`config.mk`:
```
export PLATFORM = ihp-sg13g2
export DESIGN_NAME = seven_seg_scan_driver
export DESIGN_NICKNAME = d
export VERILOG_FILES = /design/src/rtl/seven_seg_scan_driver.sv
export SDC_FILE = /design/constraint.sdc
export NUM_CORES = 1
export LEC_CHECK = 0
export ABC_AREA = 0
export CAP_MARGIN = 10
export CORE_AREA = 22 22 141 144
export CTS_CLUSTER_DIAMETER = 80
export DETAILED_ROUTE_END_ITERATION = 6
export DIE_AREA = 0 0 163 166
export DONT_BUFFER_PORTS = 1
export SKIP_CTS_REPAIR_TIMING = 1
export SLEW_MARGIN = 30
export SYNTH_ARGS = -nofsm -noshare
export SYNTH_HDL_FRONTEND = slang
export SYNTH_SLANG_ARGS = --single-unit
```
`constraint.sdc`:
```
create_clock -name i_clk -period 1.2 [get_ports i_clk]
set_clock_uncertainty 0.15 [all_clocks]
set_input_delay 0.12 -clock i_clk [delete_from_list [all_inputs] [get_ports i_clk]]
set_output_delay 0.12 -clock i_clk [all_outputs]
set_load 0.01 [all_outputs]
```
`src/rtl/seven_seg_scan_driver.sv`:
```
// Time-multiplexed N-digit hex seven-segment scanner with dead-time and leading-zero blanking.
// Define SEVEN_SEG_SCAN_DP_EN to add per-digit decimal points (i_dp / o_seg_dp).
module seven_seg_scan_driver #(
  parameter int NUM_DIGITS     = 4,
  parameter int CLKS_PER_DIGIT = 25000,
  parameter int DEAD_CLKS      = 16,
  parameter bit SEG_ACTIVE_LOW = 1'b1,
  parameter bit DIG_ACTIVE_LOW = 1'b1
) (
  input  logic                    i_clk,
  input  logic                    i_rst_n,
  input  logic [4*NUM_DIGITS-1:0] i_value,
  input  logic                    i_load,
  input  logic                    i_lz_blank,
`ifdef SEVEN_SEG_SCAN_DP_EN
  input  logic [NUM_DIGITS-1:0]   i_dp,
  output logic                    o_seg_dp,
`endif
  output logic [6:0]              o_seg,
  output logic [NUM_DIGITS-1:0]   o_dig_en,
  output logic                    o_frame_done
);

  localparam int CNT_MAX = (CLKS_PER_DIGIT > DEAD_CLKS) ? CLKS_PER_DIGIT : DEAD_CLKS;
  localparam int CW      = (CNT_MAX > 1) ? $clog2(CNT_MAX) : 1;
  localparam int IW      = (NUM_DIGITS > 1) ? $clog2(NUM_DIGITS) : 1;

  localparam logic [CW-1:0] DEAD_LAST = CW'(DEAD_CLKS - 1);
  localparam logic [CW-1:0] ON_LAST   = CW'(CLKS_PER_DIGIT - 1);
  localparam logic [CW-1:0] ON_PENULT = CW'(CLKS_PER_DIGIT - 2);
  localparam logic [IW-1:0] IDX_LAST  = IW'(NUM_DIGITS - 1);

  localparam logic [6:0]            SEG_OFF = SEG_ACTIVE_LOW ? 7'h7F : 7'h00;
  localparam logic [NUM_DIGITS-1:0] DIG_OFF = DIG_ACTIVE_LOW ? '1 : '0;

  typedef enum logic {ST_DEAD, ST_ON} state_t;

  state_t                  state_reg;
  logic [CW-1:0]           cnt_reg;
  logic [IW-1:0]           idx_reg;
  logic [4*NUM_DIGITS-1:0] pending_reg;
  logic [4*NUM_DIGITS-1:0] display_reg;
  logic [NUM_DIGITS-1:0]   blank_reg;
  logic [6:0]              seg_reg;
  logic [NUM_DIGITS-1:0]   dig_en_reg;
  logic                    frame_done_reg;

  logic [3:0]              disp_nib [NUM_DIGITS];
  logic [NUM_DIGITS-1:0]   blank_next;
  logic [NUM_DIGITS-1:0]   onehot;
  logic                    dead_done;
  logic                    on_done;
  logic                    frame_xfer;

  function automatic logic [6:0] hex_to_seg(input logic [3:0] nib);
    logic [6:0] seg;
    case (nib)
      4'h0: seg = 7'h7E;  4'h1: seg = 7'h30;  4'h2: seg = 7'h6D;  4'h3: seg = 7'h79;
      4'h4: seg = 7'h33;  4'h5: seg = 7'h5B;  4'h6: seg = 7'h5F;  4'h7: seg = 7'h70;
      4'h8: seg = 7'h7F;  4'h9: seg = 7'h7B;  4'hA: seg = 7'h77;  4'hB: seg = 7'h1F;
      4'hC: seg = 7'h4E;  4'hD: seg = 7'h3D;  4'hE: seg = 7'h4F;  default: seg = 7'h47;
    endcase
    return seg;
  endfunction

  genvar gi;
  generate
    for (gi = 0; gi < NUM_DIGITS; gi++) begin : g_nib
      assign disp_nib[gi] = display_reg[4*gi +: 4];
    end
  endgenerate

  // Blank mask is computed from the value about to become the display value.
  always_comb begin
    logic lead;
    lead       = 1'b1;
    blank_next = '0;
    for (int k = NUM_DIGITS - 1; k > 0; k--) begin
      lead          = lead & (pending_reg[4*k +: 4] == 4'h0);
      blank_next[k] = i_lz_blank & lead;
    end
  end

  always_comb begin
    onehot          = '0;
    onehot[idx_reg] = 1'b1;
  end

  assign dead_done  = (state_reg == ST_DEAD) && (cnt_reg == DEAD_LAST);
  assign on_done    = (state_reg == ST_ON) && (cnt_reg == ON_LAST);
  assign frame_xfer = on_done && (idx_reg == IDX_LAST);

  always_ff @(posedge i_clk or negedge i_rst_n) begin
    if (!i_rst_n) begin
      state_reg      <= ST_DEAD;
      cnt_reg        <= '0;
      idx_reg        <= '0;
      pending_reg    <= '0;
      display_reg    <= '0;
      blank_reg      <= '0;
      seg_reg        <= SEG_OFF;
      dig_en_reg     <= DIG_OFF;
      frame_done_reg <= 1'b0;
    end else begin
      frame_done_reg <= 1'b0;
      if (i_load) pending_reg <= i_value;
      if (state_reg == ST_DEAD) begin
        if (dead_done) begin
          state_reg <= ST_ON;
          cnt_reg   <= '0;
          if (!blank_reg[idx_reg]) begin
            seg_reg    <= hex_to_seg(disp_nib[idx_reg]) ^ SEG_OFF;
            dig_en_reg <= onehot ^ DIG_OFF;
          end
        end else begin
          cnt_reg <= cnt_reg + 1'b1;
        end
      end else begin
        if (on_done) begin
          state_reg  <= ST_DEAD;
          cnt_reg    <= '0;
          seg_reg    <= SEG_OFF;
          dig_en_reg <= DIG_OFF;
          idx_reg    <= (idx_reg == IDX_LAST) ? '0 : idx_reg + 1'b1;
          if (frame_xfer) begin
            display_reg <= pending_reg;
            blank_reg   <= blank_next;
          end
        end else begin
          cnt_reg <= cnt_reg + 1'b1;
          // Registered pulse lands on the final ON cycle of the last digit.
          if ((idx_reg == IDX_LAST) && (cnt_reg == ON_PENULT)) frame_done_reg <= 1'b1;
        end
      end
    end
  end

`ifdef SEVEN_SEG_SCAN_DP_EN
  logic [NUM_DIGITS-1:0] dp_pending_reg;
  logic [NUM_DIGITS-1:0] dp_display_reg;
  logic                  seg_dp_reg;

  always_ff @(posedge i_clk or negedge i_rst_n) begin
    if (!i_rst_n) begin
      dp_pending_reg <= '0;
      dp_display_reg <= '0;
      seg_dp_reg     <= SEG_ACTIVE_LOW;
    end else begin
      if (i_load) dp_pending_reg <= i_dp;
      if (frame_xfer) dp_display_reg <= dp_pending_reg;
      if (dead_done && !blank_reg[idx_reg])
        seg_dp_reg <= dp_display_reg[idx_reg] ^ SEG_ACTIVE_LOW;
      else if (on_done)
        seg_dp_reg <= SEG_ACTIVE_LOW;
    end
  end

  assign o_seg_dp = seg_dp_reg;
`endif

  assign o_seg        = seg_reg;
  assign o_dig_en     = dig_en_reg;
  assign o_frame_done = frame_done_reg;

endmodule
```
Yosys cells after proc, flatten, opt, wreduce, memory -nomap -nowiden. Memories as Yosys holds them, arrays and structs flattened. Cells that the tools add are included.

Mux-type cells: 28. Bitwise operators: 9. Add/subtract/negate cells: 2. Equality and inequality tests: 6. Reductions and logical operators: 12. Order comparisons: 3.

Operators with widths (number): 7-bit 2-to-1 mux (7); 15-bit 2-to-1 mux (3); 15-bit == test, second input constant (2); 4-bit 2-to-1 mux (6); 15-bit by 1-bit adder with 15-bit output, second input constant (1); 15-bit by 4-bit == test with 1-bit output, second input constant (1); 4-bit zero test (3); 4-bit binary-select mux with 2-bit select (1); 1-bit 2-to-1 mux (8); 7-bit NOT (1); 3-bit AND reduction (2); 1-bit AND (5); 1-bit logical AND (5); 4-bit NOT (1); 3-bit greater-or-equal comparator, second input constant (1); 2-bit by 3-bit < comparator with 1-bit output, second input constant (1); 2-bit NOT with 3-bit output (1); 2-bit by 1-bit adder with 2-bit output, second input constant (1); 1-bit binary-select mux with 2-bit select (1); 1-bit demux with 2-bit select (1); 2-bit == test, second input constant (1); 2-bit by 1-bit greater-or-equal comparator with 1-bit output, second input constant (1); 2-bit 2-to-1 mux (1); 2-bit by 1-bit != test with 1-bit output, second input constant (1); other kinds (4) (4).

Output and inout bits: 12. Logic and storage cells: 70. Input port bits: 20. Bits in read-only memories: 112. Memories kept: 1. Register bits: 65.

Memory list: (no name shown) (words 16, width 7, read ports 1, clocked after memory_dff 0, write ports 0, line 57) `case (nib)`.

Logic depth before layout (Yosys ltp). Gate-level depths: netlist of run 1. An unclocked memory read counts as a cell.

Depth in word-level cells: 12. Depth in mapped cells: 8. Gate-level depth less buffers: 5.

Least setup slack after synthesis of run 1. OpenSTA, ideal clock, no wires.

Kind: flip-flop to flip-flop. Start point: reg cnt_reg[4]. End point: reg display_reg[10]. Required time: 928 ps. Path slack: -136 ps. Buffers on the path: 2. Period minus slack after synthesis: 1336 ps. Library setup time: 122 ps. Arrival: 1064 ps. Cell stages (with the launch flop): 8. Cells stage by stage: dfrbpq_1 -> nor4_2 -> nand2_1 -> nand2b_1 -> nor3_2 -> buf_8 -> buf_16 -> mux2_1.

Cells in the longest elaborated chain, start to end: 4.

RTL lines: from (decl) (line 39) `logic [CW-1:0] cnt_reg;`; from (signal assigned) (line 116) `cnt_reg <= cnt_reg + 1'b1;`; from (signal assigned) (line 130) `cnt_reg <= cnt_reg + 1'b1;`; 15-bit == test (*) (line 90) `assign on_done = (state_reg == ST_ON) && (cnt_reg == ON_LAST);`; 1-bit logical AND (*) (line 90); 1-bit logical AND (line 91) `assign frame_xfer = on_done && (idx_reg == IDX_LAST);`; 3-bit AND reduction (no source line) (*); to (signal assigned) (line 126) `display_reg <= pending_reg;`; to (decl) (line 42) `logic [4*NUM_DIGITS-1:0] display_reg;`.

Every way passes the cells marked *; elsewhere a longest branch is shown, timed or not. A chain may end at the register's enable or synchronous reset.

Final worst setup path of run 1.
Start point: reg cnt_reg[6]. End point: reg blank_reg[1].

Cells in the longest elaborated chain, start to end: 4.

RTL lines: 15-bit == test (*) (line 90); 1-bit logical AND (*) (line 90); 1-bit logical AND (line 91); 3-bit AND reduction (no source line) (*); to (signal assigned) (line 127) `blank_reg <= blank_next;`; to (decl) (line 43) `logic [NUM_DIGITS-1:0] blank_reg;`.

Marks and branches as above.

==> results of run 1 <==
[power by group]
group          total, uW  internal, uW  switching, uW
registers           2960          2930           25.3
clock network       1660          1040            624
logic                137           118           18.3
[kinds of logic (layout without fill, tap and decap cells)]
kind of cell / count (synthesis) / count (layout) / synth area share, %
muxes: 46 / 46 / 16.4
DFF: 65 / 65 / 57.2
AOI/OAI and AO/OA: 24 / 24 / 4.40
xor gates and xnor gates: 15 / 15 / 3.91
buffers and inverters: 34 / 149 / 5.12
and+or+nand+nor: 77 / 77 / 13.0
[cell type report]
cell class | instances | area (sq um)
clock inverter | 15 | 81.6
inverter | 20 | 112
fill | 776 | 7200
multi-input combinational | 162 | 2150
clock buffer | 17 | 392
timing repair buffer | 97 | 1200
sequential | 65 | 3210
[routing by layer]
layer | wire length, um | part of all wire, % | global-route usage, %
Metal2 | 5050 | 56 | 10.4
Metal4 | 43 | 0.48 | 0
Metal3 | 3910 | 43 | 7.14
Metal5 | 0 | 0 | 0
[cell usage in the layout, fill, tap and decap left out, types with 5 or more instances in the layout]
| cell | synthesis | layout |
|---|---|---|
| sg13g2_buf_8 | 1 | 24 |
| sg13g2_nand2_1 | 18 | 14 |
| sg13g2_buf_2 | 7 | 9 |
| sg13g2_xnor2_1 | 11 | 11 |
| sg13g2_dlygate4sd3_1 | 0 | 33 |
| sg13g2_buf_1 | 4 | 44 |
| sg13g2_inv_1 | 20 | 33 |
| sg13g2_nor2_2 | 1 | 7 |
| sg13g2_nor2_1 | 14 | 8 |
| sg13g2_dfrbpq_2 | 0 | 12 |
| sg13g2_nand3_1 | 11 | 11 |
| sg13g2_nand4_1 | 5 | 5 |
| sg13g2_mux2_1 | 42 | 42 |
| sg13g2_dfrbpq_1 | 65 | 53 |
| sg13g2_o21ai_1 | 15 | 15 |
[path summary, 6_finish.rpt]
check	from	end	slack (ns)	depth (start not counted)
setup / recovery	cnt_reg[6]	blank_reg[1]	-0.13	7
hold / removal	i_rst_n	pending_reg[3]	-0.26	0
setup reg to reg	cnt_reg[6]	blank_reg[1]	-0.13	7
hold reg to reg	cnt_reg[0]	o_frame_done	0.14	1
max in group asynchronous	i_rst_n	o_frame_done	1.10	0
min in group i_clk	i_load	pending_reg[6]	0.13	2
[metrics by stage]
stage | hold WS, ns | setup TNS [ns] | utilization [%] | total power (uW)
5_1_grt | -0.258 | -6.19 | 49.8 | 4890
6_report | -0.255 | -3.36 | 49.8 | 4760
3_3_place_gp | 0.0997 | -3.51 | 41.2 | 3020
4_1_cts | -0.244 | -4.67 | 44.5 | 4680
2_1_floorplan | 0.0670 | -1.45 | - | 3020
3_5_place_dp | 0.100 | -4.04 | 41.2 | 3020
[worst max-delay path, stage by stage, from the launching register on]
cell	delay (ns)
sg13g2_dfrbpq_2	0.19
sg13g2_nor4_2	0.18
sg13g2_nand2_2	0.10
sg13g2_nand2b_1	0.12
sg13g2_nor3_2	0.11
sg13g2_buf_8	0.12
sg13g2_buf_8	0.08
sg13g2_mux2_1	0.16
==> summary.txt, run 1 <==
Outcome
  – Result of the run: finished with violations
  – Violated checks: hold timing, fanout limit, setup timing

STA
  – Max-slew violation total from the final report: 0
  – Max-fanout violation count: 1
  – Final setup violation count: 39
  – Worst Hold Slack: -0.255 ns
  – Max frequency: around 750 MHz
  – Fraction of the cycle the final worst path needs: 110%
  – Slew headroom: between 90% and 100%
  – Final period demand of the worst path: ~1.3 ns
  – Setup repair after global routing missed its margin: true
  – Final critical-path setup slack: -0.126 ns
  – Final-report hold violation count: 65
  – Pin slew with the least headroom to its limit: about 0.20 ns

Synth
  – Main area contributors after synthesis: sg13g2_dfrbpq_1 (57%), sg13g2_mux2_1 (14%), sg13g2_xnor2_1 (2.9%)
  – Synth top area share: between 50% and 60%
  – FF+latch count, synth: 65
  – Top cells by count, synth: sg13g2_dfrbpq_1 (65), sg13g2_mux2_1 (42), sg13g2_inv_1 (20)
  – Cell with the most instances after synthesis: sg13g2_dfrbpq_1
  – Net count of the mapped netlist: 281
  – Register area share after synthesis: between 50% and 60%
  – Average cell area after synthesis: roughly 21 sq um
  – Unique masters post-synth: 32
  – Top FF cell, synth: sg13g2_dfrbpq_1
  – Number of warnings printed during yosys synthesis: 1
  – Post-Syn Instances: around 260
  – Cell Area, Synth: about 5600 sq um
  – Cell type contributing the most total cell area after synthesis: sg13g2_dfrbpq_1

Route
  – Via count of the routed design: roughly 2100
  – DRC: 0
  – Starting DRC count in detailed routing: 86
  – Number of detailed-route iterations in the first pass: 4
  – Residual antenna-violating net count after detailed routing: 0
  – Routed wire length: ~9 mm
  – Wire per inst: about 24 um
  – Ratio of routed vias to standard cells: roughly 5.6

Critical path
  – Setup crit start kind: flip-flop
  – Critical path class: flip-flop to flip-flop
  – Maximum net fanout on the critical path: 5
  – Required time of the worst setup path: 1.26 ns
  – Worst EP arrival: about 1.4 ns
  – Setup crit end kind: flip-flop

Floorplanning
  – Core ar.: 14300 sq um
  – Top-Level Pins: 32
  – Number of well taps: 0
  – Area of the die: 27100 sq um
  – Starting utilization of the core area: between 30% and 40%
  – Die extent in x: about 160 um
  – Row count: 32
  – Y dimension of the die: 166 um

Global routing
  – Via count of the first global-routing pass: 2074
  – Pin count of the biggest net entering global routing: between 60 and 70
  – Total global routing overflow: 0
  – GR Util All Layers: under 10%
  – Number of antenna violations at the first check in global routing: 0
  – Wire length of the first global-routing pass: roughly 13 mm

Clock network
  – Num CTS Buffers: 17
  – Master cell of the clock root buffer: sg13g2_buf_4
  – TritonCTS clock tree: done
  – Clock input transition at the sequential cells of the worst setup and hold paths: 0.03 ns
  – Number of buffers between clock root and the deepest sink: 2
  – Htree depth: 4
  – Worst-Skew Late Latency: around 0.33 ns
  – Clock sinks: between 60 and 70

Job
  – Max-capacitance violation count: 0

Place
  – I/O Buffers: 0
  – Routability Congestion: approximately 0.5
  – DP Worst Slack: -0.192 ns
  – Number of instances in the placed design: a little over 300
  – Placed cell areas: between 5000 and 6000 sq um
  – Hpwl dp: between 6 and 7 mm

Finish
  – Final cell area excluding filler cells: 7150 sq um
  – Number of antenna diodes: 0
  – Share of final-layout standard cells stronger than drive strength 1: 18.6%
  – Number of nets in the final layout: 383
  – Layout overhead on the synthesized area: 28.3%
  – Finished Layout Cells: approximately 380

Hold path
  – Type of the worst min-delay path: primary input to async pin

Pwr
  – Pleak: slightly above 0.5 uW
  – VDD IR-drop max: 10.0 mV
  – Power per cell area: about 670 nW/um^2
(Power assumes the default switching activity.)
==> run 2: changes to the inputs <==
clock period = 1.35 ns   (was 1.2 ns; I/O delays follow)
==> summary.txt, run 2 (same netlist as run 1, synthesis figures left out) <==
STA
  – Max frequency: 755 MHz (was 754 MHz)
  – Final period demand of the worst path: 1.33 ns (about the same)
  – Final-report hold violation count: 65 (unchanged)
  – Setup TNS: 0 ns (was -3.36 ns)
  – Worst Hold Slack: -0.240 ns (was -0.255 ns)
  – Final setup violation count: 0 (was 39)
  – Pin slew with the least headroom to its limit: 0.189 ns (was 0.202 ns)
  – Max-fanout violation count: 1 (unchanged)
  – Fraction of the cycle the final worst path needs: 98.2% (was 110%)
  – Max-slew violation total from the final report: 0 (unchanged)
  – Slew headroom: 92.5% (was 92.0%)
  – Setup repair after global routing missed its margin: true (unchanged)

Floorplanning
  – Y dimension of the die: 166 um (unchanged)
  – Top-Level Pins: 32 (unchanged)
  – Number of well taps: 0 (unchanged)
  – Area of the die: 27100 sq um (unchanged)
  – Starting utilization of the core area: 38.8% (unchanged)
  – Row count: 32 (unchanged)
  – Die extent in x: 163 um (unchanged)
  – Core ar.: 14300 sq um (unchanged)

Global routing
  – Via count of the first global-routing pass: 2085 (was 2074)
  – Pin count of the biggest net entering global routing: 66 (unchanged)
  – Wire length of the first global-routing pass: 12.7 mm (was 13.1 mm)
  – GR Util All Layers: 4.24% (was 4.30%)
  – Total global routing overflow: 0 (unchanged)
  – Number of antenna violations at the first check in global routing: 0 (unchanged)

Critical path
  – Required time of the worst setup path: 1.41 ns (was 1.26 ns)
  – Setup crit start kind: flip-flop (unchanged)
  – Worst EP arrival: 1.39 ns (about the same)
  – Maximum net fanout on the critical path: 7 (was 5)
  – Critical path class: flip-flop to flip-flop (unchanged)
  – Setup crit end kind: flip-flop (unchanged)

Hold path
  – Type of the worst min-delay path: primary input to async pin (unchanged)

Finish
  – Number of antenna diodes: 0 (unchanged)
  – Layout overhead on the synthesized area: 24.0% (was 28.3%)
  – Final core utilization: 48.1% (was 49.8%)
  – Most common cell after layout, fill and taps aside: sg13g2_dfrbpq_1 (unchanged)
  – Finished Layout Cells: 352 (was 376)
  – Number of nets in the final layout: 359 (was 383)
  – Most used cells in the layout excluding fill and tap cells: sg13g2_dfrbpq_1 (60), sg13g2_mux2_1 (42), sg13g2_inv_1 (35) (was sg13g2_dfrbpq_1 (53), sg13g2_buf_1 (44), sg13g2_mux2_1 (42))
  – Share of final-layout standard cells stronger than drive strength 1: 13.4% (was 18.6%)

Clock network
  – Worst-Skew Late Latency: 0.33 ns (about the same)
  – TritonCTS clock tree: done (unchanged)
  – Master cell of the clock root buffer: sg13g2_buf_4 (unchanged)
  – Num CTS Buffers: 17 (unchanged)
  – Clock sinks: 65 (unchanged)
  – Htree depth: 4 (unchanged)
  – Clock input transition at the sequential cells of the worst setup and hold paths: 0.03 ns (about the same)
  – Number of buffers between clock root and the deepest sink: 2 (unchanged)

Pwr
  – Power after layout: 4230 uW (was 4760 uW)
  – Power per cell area: 613 nW/um^2 (was 666 nW/um^2)
  – Pleak: 0.519 uW (was 0.508 uW)
  – VDD IR-drop max: 6.46 mV (was 10.0 mV)

Outcome
  – Violated checks: hold timing, fanout limit (was hold timing, fanout limit, setup timing)
  – Result of the run: finished with violations (unchanged)

Place
  – I/O Buffers: 0 (unchanged)
  – Routability Congestion: 0.505 (was 0.499)
  – Number of instances in the placed design: 284 (was 302)
  – Hpwl dp: 5.84 mm (was 6.08 mm)

Route
  – Residual antenna-violating net count after detailed routing: 0 (unchanged)
  – Via count of the routed design: 2038 (was 2116)
  – Wire per inst: 24.5 um (was 23.9 um)
  – Ratio of routed vias to standard cells: 5.79 (was 5.63)
  – Routed wire length: 8.61 mm (was 8.99 mm)
  – Number of detailed-route iterations in the first pass: 4 (unchanged)
  – DRC: 0 (unchanged)
  – Starting DRC count in detailed routing: 104 (was 86)

Job
  – Max-capacitance violation count: 0 (unchanged)
[run 2: cell count changes in the layout (fill, tap and decap cells not counted), sizes merged]
cell and change:
buf -24
[run 2: metrics by stage]
stage	area, sq um	hold slack (ns)	setup slack (ns)
floorplan	5570	0.0820	0.0141
global placement	5760	0.115	0.00479
detailed placement	5760	0.115	-0.0140
CTS	6240	-0.235	-0.0282
global route	6900	-0.248	-0.0434
finish	6900	-0.240	0.0248
[run 2: worst max-delay path, stage by stage, from the launching register on]
cell and delay, ns:
sg13g2_dfrbpq_2 0.22, sg13g2_buf_8 0.10, sg13g2_mux4_1 0.31, sg13g2_nor2_1 0.11
sg13g2_buf_1 0.11, sg13g2_a221oi_1 0.09, sg13g2_a21o_1 0.12
[run 2: routing by layer]
layer	vias up	wire length, um	share of wire [%]	global-route usage (%)
Metal1	1135	-	-	-
Metal4	0	38	0.44	0
Metal2	891	4750	55	9.81
Metal5	-	0	0	0
Metal3	12	3830	44	7.39
[run 2: layout make-up]
cell class | count | area [sq um]
Inverter | 20 | 109
Sequential cell | 65 | 3190
Clock inverter | 15 | 81.6
Multi-Input combinational cell | 162 | 2120
Clock buffer | 17 | 392
Fill cell | 792 | 7440
Timing Repair Buffer | 73 | 1010
[run 2: power by group]
group	internal [uW]	switching, uW
clock network	925	556
registers	2610	22.5
logic	105	15.8
[run 2: worst paths after layout]
path | depth (start not counted) | start | slack [ns] | end
max in group asynchronous | 0 | i_rst_n | 1.23 | o_seg[4]
min in group i_clk | 2 | o_seg[2] | 0.13 | o_seg[2]
hold reg to reg | 2 | o_seg[2] | 0.13 | o_seg[2]
setup reg to reg | 6 | idx_reg[0] | 0.02 | o_seg[3]
hold / removal | 0 | i_rst_n | -0.24 | pending_reg[2]
setup / recovery | 6 | idx_reg[0] | 0.02 | o_seg[3]
==> run 3: changes to the inputs <==
CTS_BUF_LIST = sg13g2_buf_4 sg13g2_buf_8 sg13g2_buf_16   (was unset)
TNS_END_PERCENT = 50   (was unset)
==> summary.txt, run 3 (same netlist as run 1, synthesis figures left out) <==
Outcome
  – Result of the run: finished with violations (unchanged)
  – Violated checks: fanout limit (was hold timing, fanout limit)

Floorplanning
  – Row count: 32 (unchanged)
  – Number of well taps: 0 (unchanged)
  – Top-Level Pins: 32 (unchanged)
  – Die extent in x: 163 um (unchanged)
  – Core ar.: 14300 sq um (unchanged)
  – Starting utilization of the core area: 38.8% (unchanged)
  – Y dimension of the die: 166 um (unchanged)
  – Area of the die: 27100 sq um (unchanged)

STA
  – Worst Hold Slack: 0.0246 ns (was -0.240 ns)
  – Max frequency: 750 MHz (was 755 MHz)
  – Pin slew with the least headroom to its limit: 0.326 ns (was 0.189 ns)
  – Final critical-path setup slack: 0.0167 ns (was 0.0248 ns)
  – Setup repair after global routing missed its margin: true (unchanged)
  – Final period demand of the worst path: 1.33 ns (about the same)
  – Fraction of the cycle the final worst path needs: 98.8% (was 98.2%)
  – Max-fanout violation count: 2 (was 1)
  – Max-slew violation total from the final report: 0 (unchanged)
  – Final-report hold violation count: 0 (was 65)
  – Final setup violation count: 0 (unchanged)
  – Slew headroom: 87.0% (was 92.5%)

Critical path
  – Setup crit end kind: flip-flop (unchanged)
  – Setup crit start kind: flip-flop (unchanged)
  – Critical path class: flip-flop to flip-flop (unchanged)
  – Worst EP arrival: 1.52 ns (was 1.39 ns)
  – Required time of the worst setup path: 1.54 ns (was 1.41 ns)
  – Maximum net fanout on the critical path: 7 (unchanged)

Place
  – Hpwl dp: 5.84 mm (unchanged)
  – I/O Buffers: 0 (unchanged)
  – DP Worst Slack: -0.0140 ns (unchanged)
  – Routability Congestion: 0.505 (unchanged)

Clock network
  – Htree depth: 4 (unchanged)
  – TritonCTS clock tree: done (unchanged)
  – Num CTS Buffers: 17 (unchanged)
  – Number of buffers between clock root and the deepest sink: 2 (unchanged)
  – Clock input transition at the sequential cells of the worst setup and hold paths: 0.03 ns (about the same)
  – Worst-Skew Late Latency: 0.45 ns (was 0.33 ns)
  – Master cell of the clock root buffer: sg13g2_buf_4 (unchanged)
  – Clock sinks: 65 (unchanged)

Route
  – Routed wire length: 8.87 mm (was 8.61 mm)
  – DRC: 0 (unchanged)
  – Ratio of routed vias to standard cells: 5.86 (was 5.79)
  – Via count of the routed design: 2079 (was 2038)
  – Routed wl Metal4: 129 um (was 38 um)
  – Residual antenna-violating net count after detailed routing: 0 (unchanged)
  – Metal2 Wirelength: 4.90 mm (was 4.75 mm)
  – Metal3 wirelength from detailed routing: 3.84 mm (was 3.83 mm)
  – Number of detailed-route iterations in the first pass: 4 (unchanged)
  – Wire per inst: 25.0 um (was 24.5 um)
  – Starting DRC count in detailed routing: 127 (was 104)

Finish
  – Most used cells in the layout excluding fill and tap cells: sg13g2_dfrbpq_1 (60), sg13g2_mux2_1 (42), sg13g2_inv_1 (35) (unchanged)
  – Sequential cell area: 3190 sq um (unchanged)
  – Number of nets in the final layout: 362 (was 359)
  – Number of antenna diodes: 0 (unchanged)
  – Count of filler cells inserted in the layout: 759 (was 792)
  – Final core utilization: 50.8% (was 48.1%)
  – Share of final-layout standard cells stronger than drive strength 1: 13.2% (was 13.4%)
  – Layout overhead on the synthesized area: 30.9% (was 24.0%)
  – Area of the multi-input gates: 2120 sq um (about the same)
  – Most common cell after layout, fill and taps aside: sg13g2_dfrbpq_1 (unchanged)

Pwr
  – Pleak: 0.507 uW (was 0.519 uW)
  – Power per cell area: 731 nW/um^2 (was 613 nW/um^2)
  – VDD IR-drop max: 6.08 mV (was 6.46 mV)

Global routing
  – Number of antenna violations at the first check in global routing: 0 (unchanged)
  – GR Util All Layers: 4.34% (was 4.24%)
  – Wire length of the first global-routing pass: 12.9 mm (was 12.7 mm)
  – Metal4 GRT Util: 0% (unchanged)
  – Via count of the first global-routing pass: 2080 (was 2085)
  – Global routing usage on Metal2: 10.3% (was 9.81%)
  – Gr busiest metal: Metal2 (unchanged)
  – Pin count of the biggest net entering global routing: 66 (unchanged)
  – Global-route Metal3 utilization: 7.35% (was 7.39%)
  – Total global routing overflow: 0 (unchanged)

Hold path
  – Type of the worst min-delay path: primary input to flip-flop (was primary input to async pin)

Job
  – Max-capacitance violation count: 0 (unchanged)
-- run 3: changes by cell type in the layout (fill, tap and decap cells not counted) --
| cell | change |
|---|---|
| sg13g2_nand2_1 | +1 |
| sg13g2_nand2_2 | -1 |
| sg13g2_buf_2 | +2 |
| sg13g2_dlygate4sd3_1 | +1 |
| sg13g2_buf_16 | +17 |
| sg13g2_buf_1 | +1 |
| sg13g2_buf_8 | -18 |
-- run 3: path summary, 6_finish.rpt --
kind	from	to	slack (ns)	cells past startpoint
hold reg to reg	o_seg[2]	o_seg[2]	0.13	2
min in group asynchronous	i_rst_n	pending_reg[2]	0.21	2
hold / removal	i_load	pending_reg[1]	0.02	2
setup reg to reg	idx_reg[0]	o_seg[3]	0.02	6
max in group asynchronous	i_rst_n	o_seg[4]	0.77	2
setup / recovery	idx_reg[0]	o_seg[3]	0.02	6
-- run 3: critical path, cell delays in order, from the launching register on --
cell and delay [ns]:
sg13g2_dfrbpq_2 0.22, sg13g2_buf_8 0.10, sg13g2_mux4_1 0.31, sg13g2_nor2_1 0.11
sg13g2_buf_1 0.11, sg13g2_a221oi_1 0.08, sg13g2_a21o_1 0.13
-- run 3: metrics by stage --
stage                     TNS [ns]  std cells  total power, uW  cell area, sq um
after floorplan                  0        261             2680              5570
after global placement           0        284             2680              5760
after detailed placement   -0.0375        284             2690              5760
after CTS                   -0.165        316             5260              6590
after global routing        -0.447        355             5470              7290
final                            0        355             5330              7290
-- run 3: area by class of cell --
class                      instances  share of cell area (%)
clock buffer                      17                    10.2
clock inverter                    15                    1.12
inverter                          20                    1.49
multi-input combinational        162                    29.0
sequential                        65                    43.8
timing repair buffer              76                    14.4
-- run 3: routing by layer --
layer / part of all wire, % / up-vias
Metal3: 43 / 25
Metal4: 1.5 / 0
Metal1: - / 1137
Metal2: 55 / 917
Metal5: 0 / -
-- run 3: power breakdown --
part / switching, uW / internal, uW
Sequential: 23.0 / 2600
Combinational: 39.9 / 113
Clock: 706 / 1840
Total: 769 / 4560
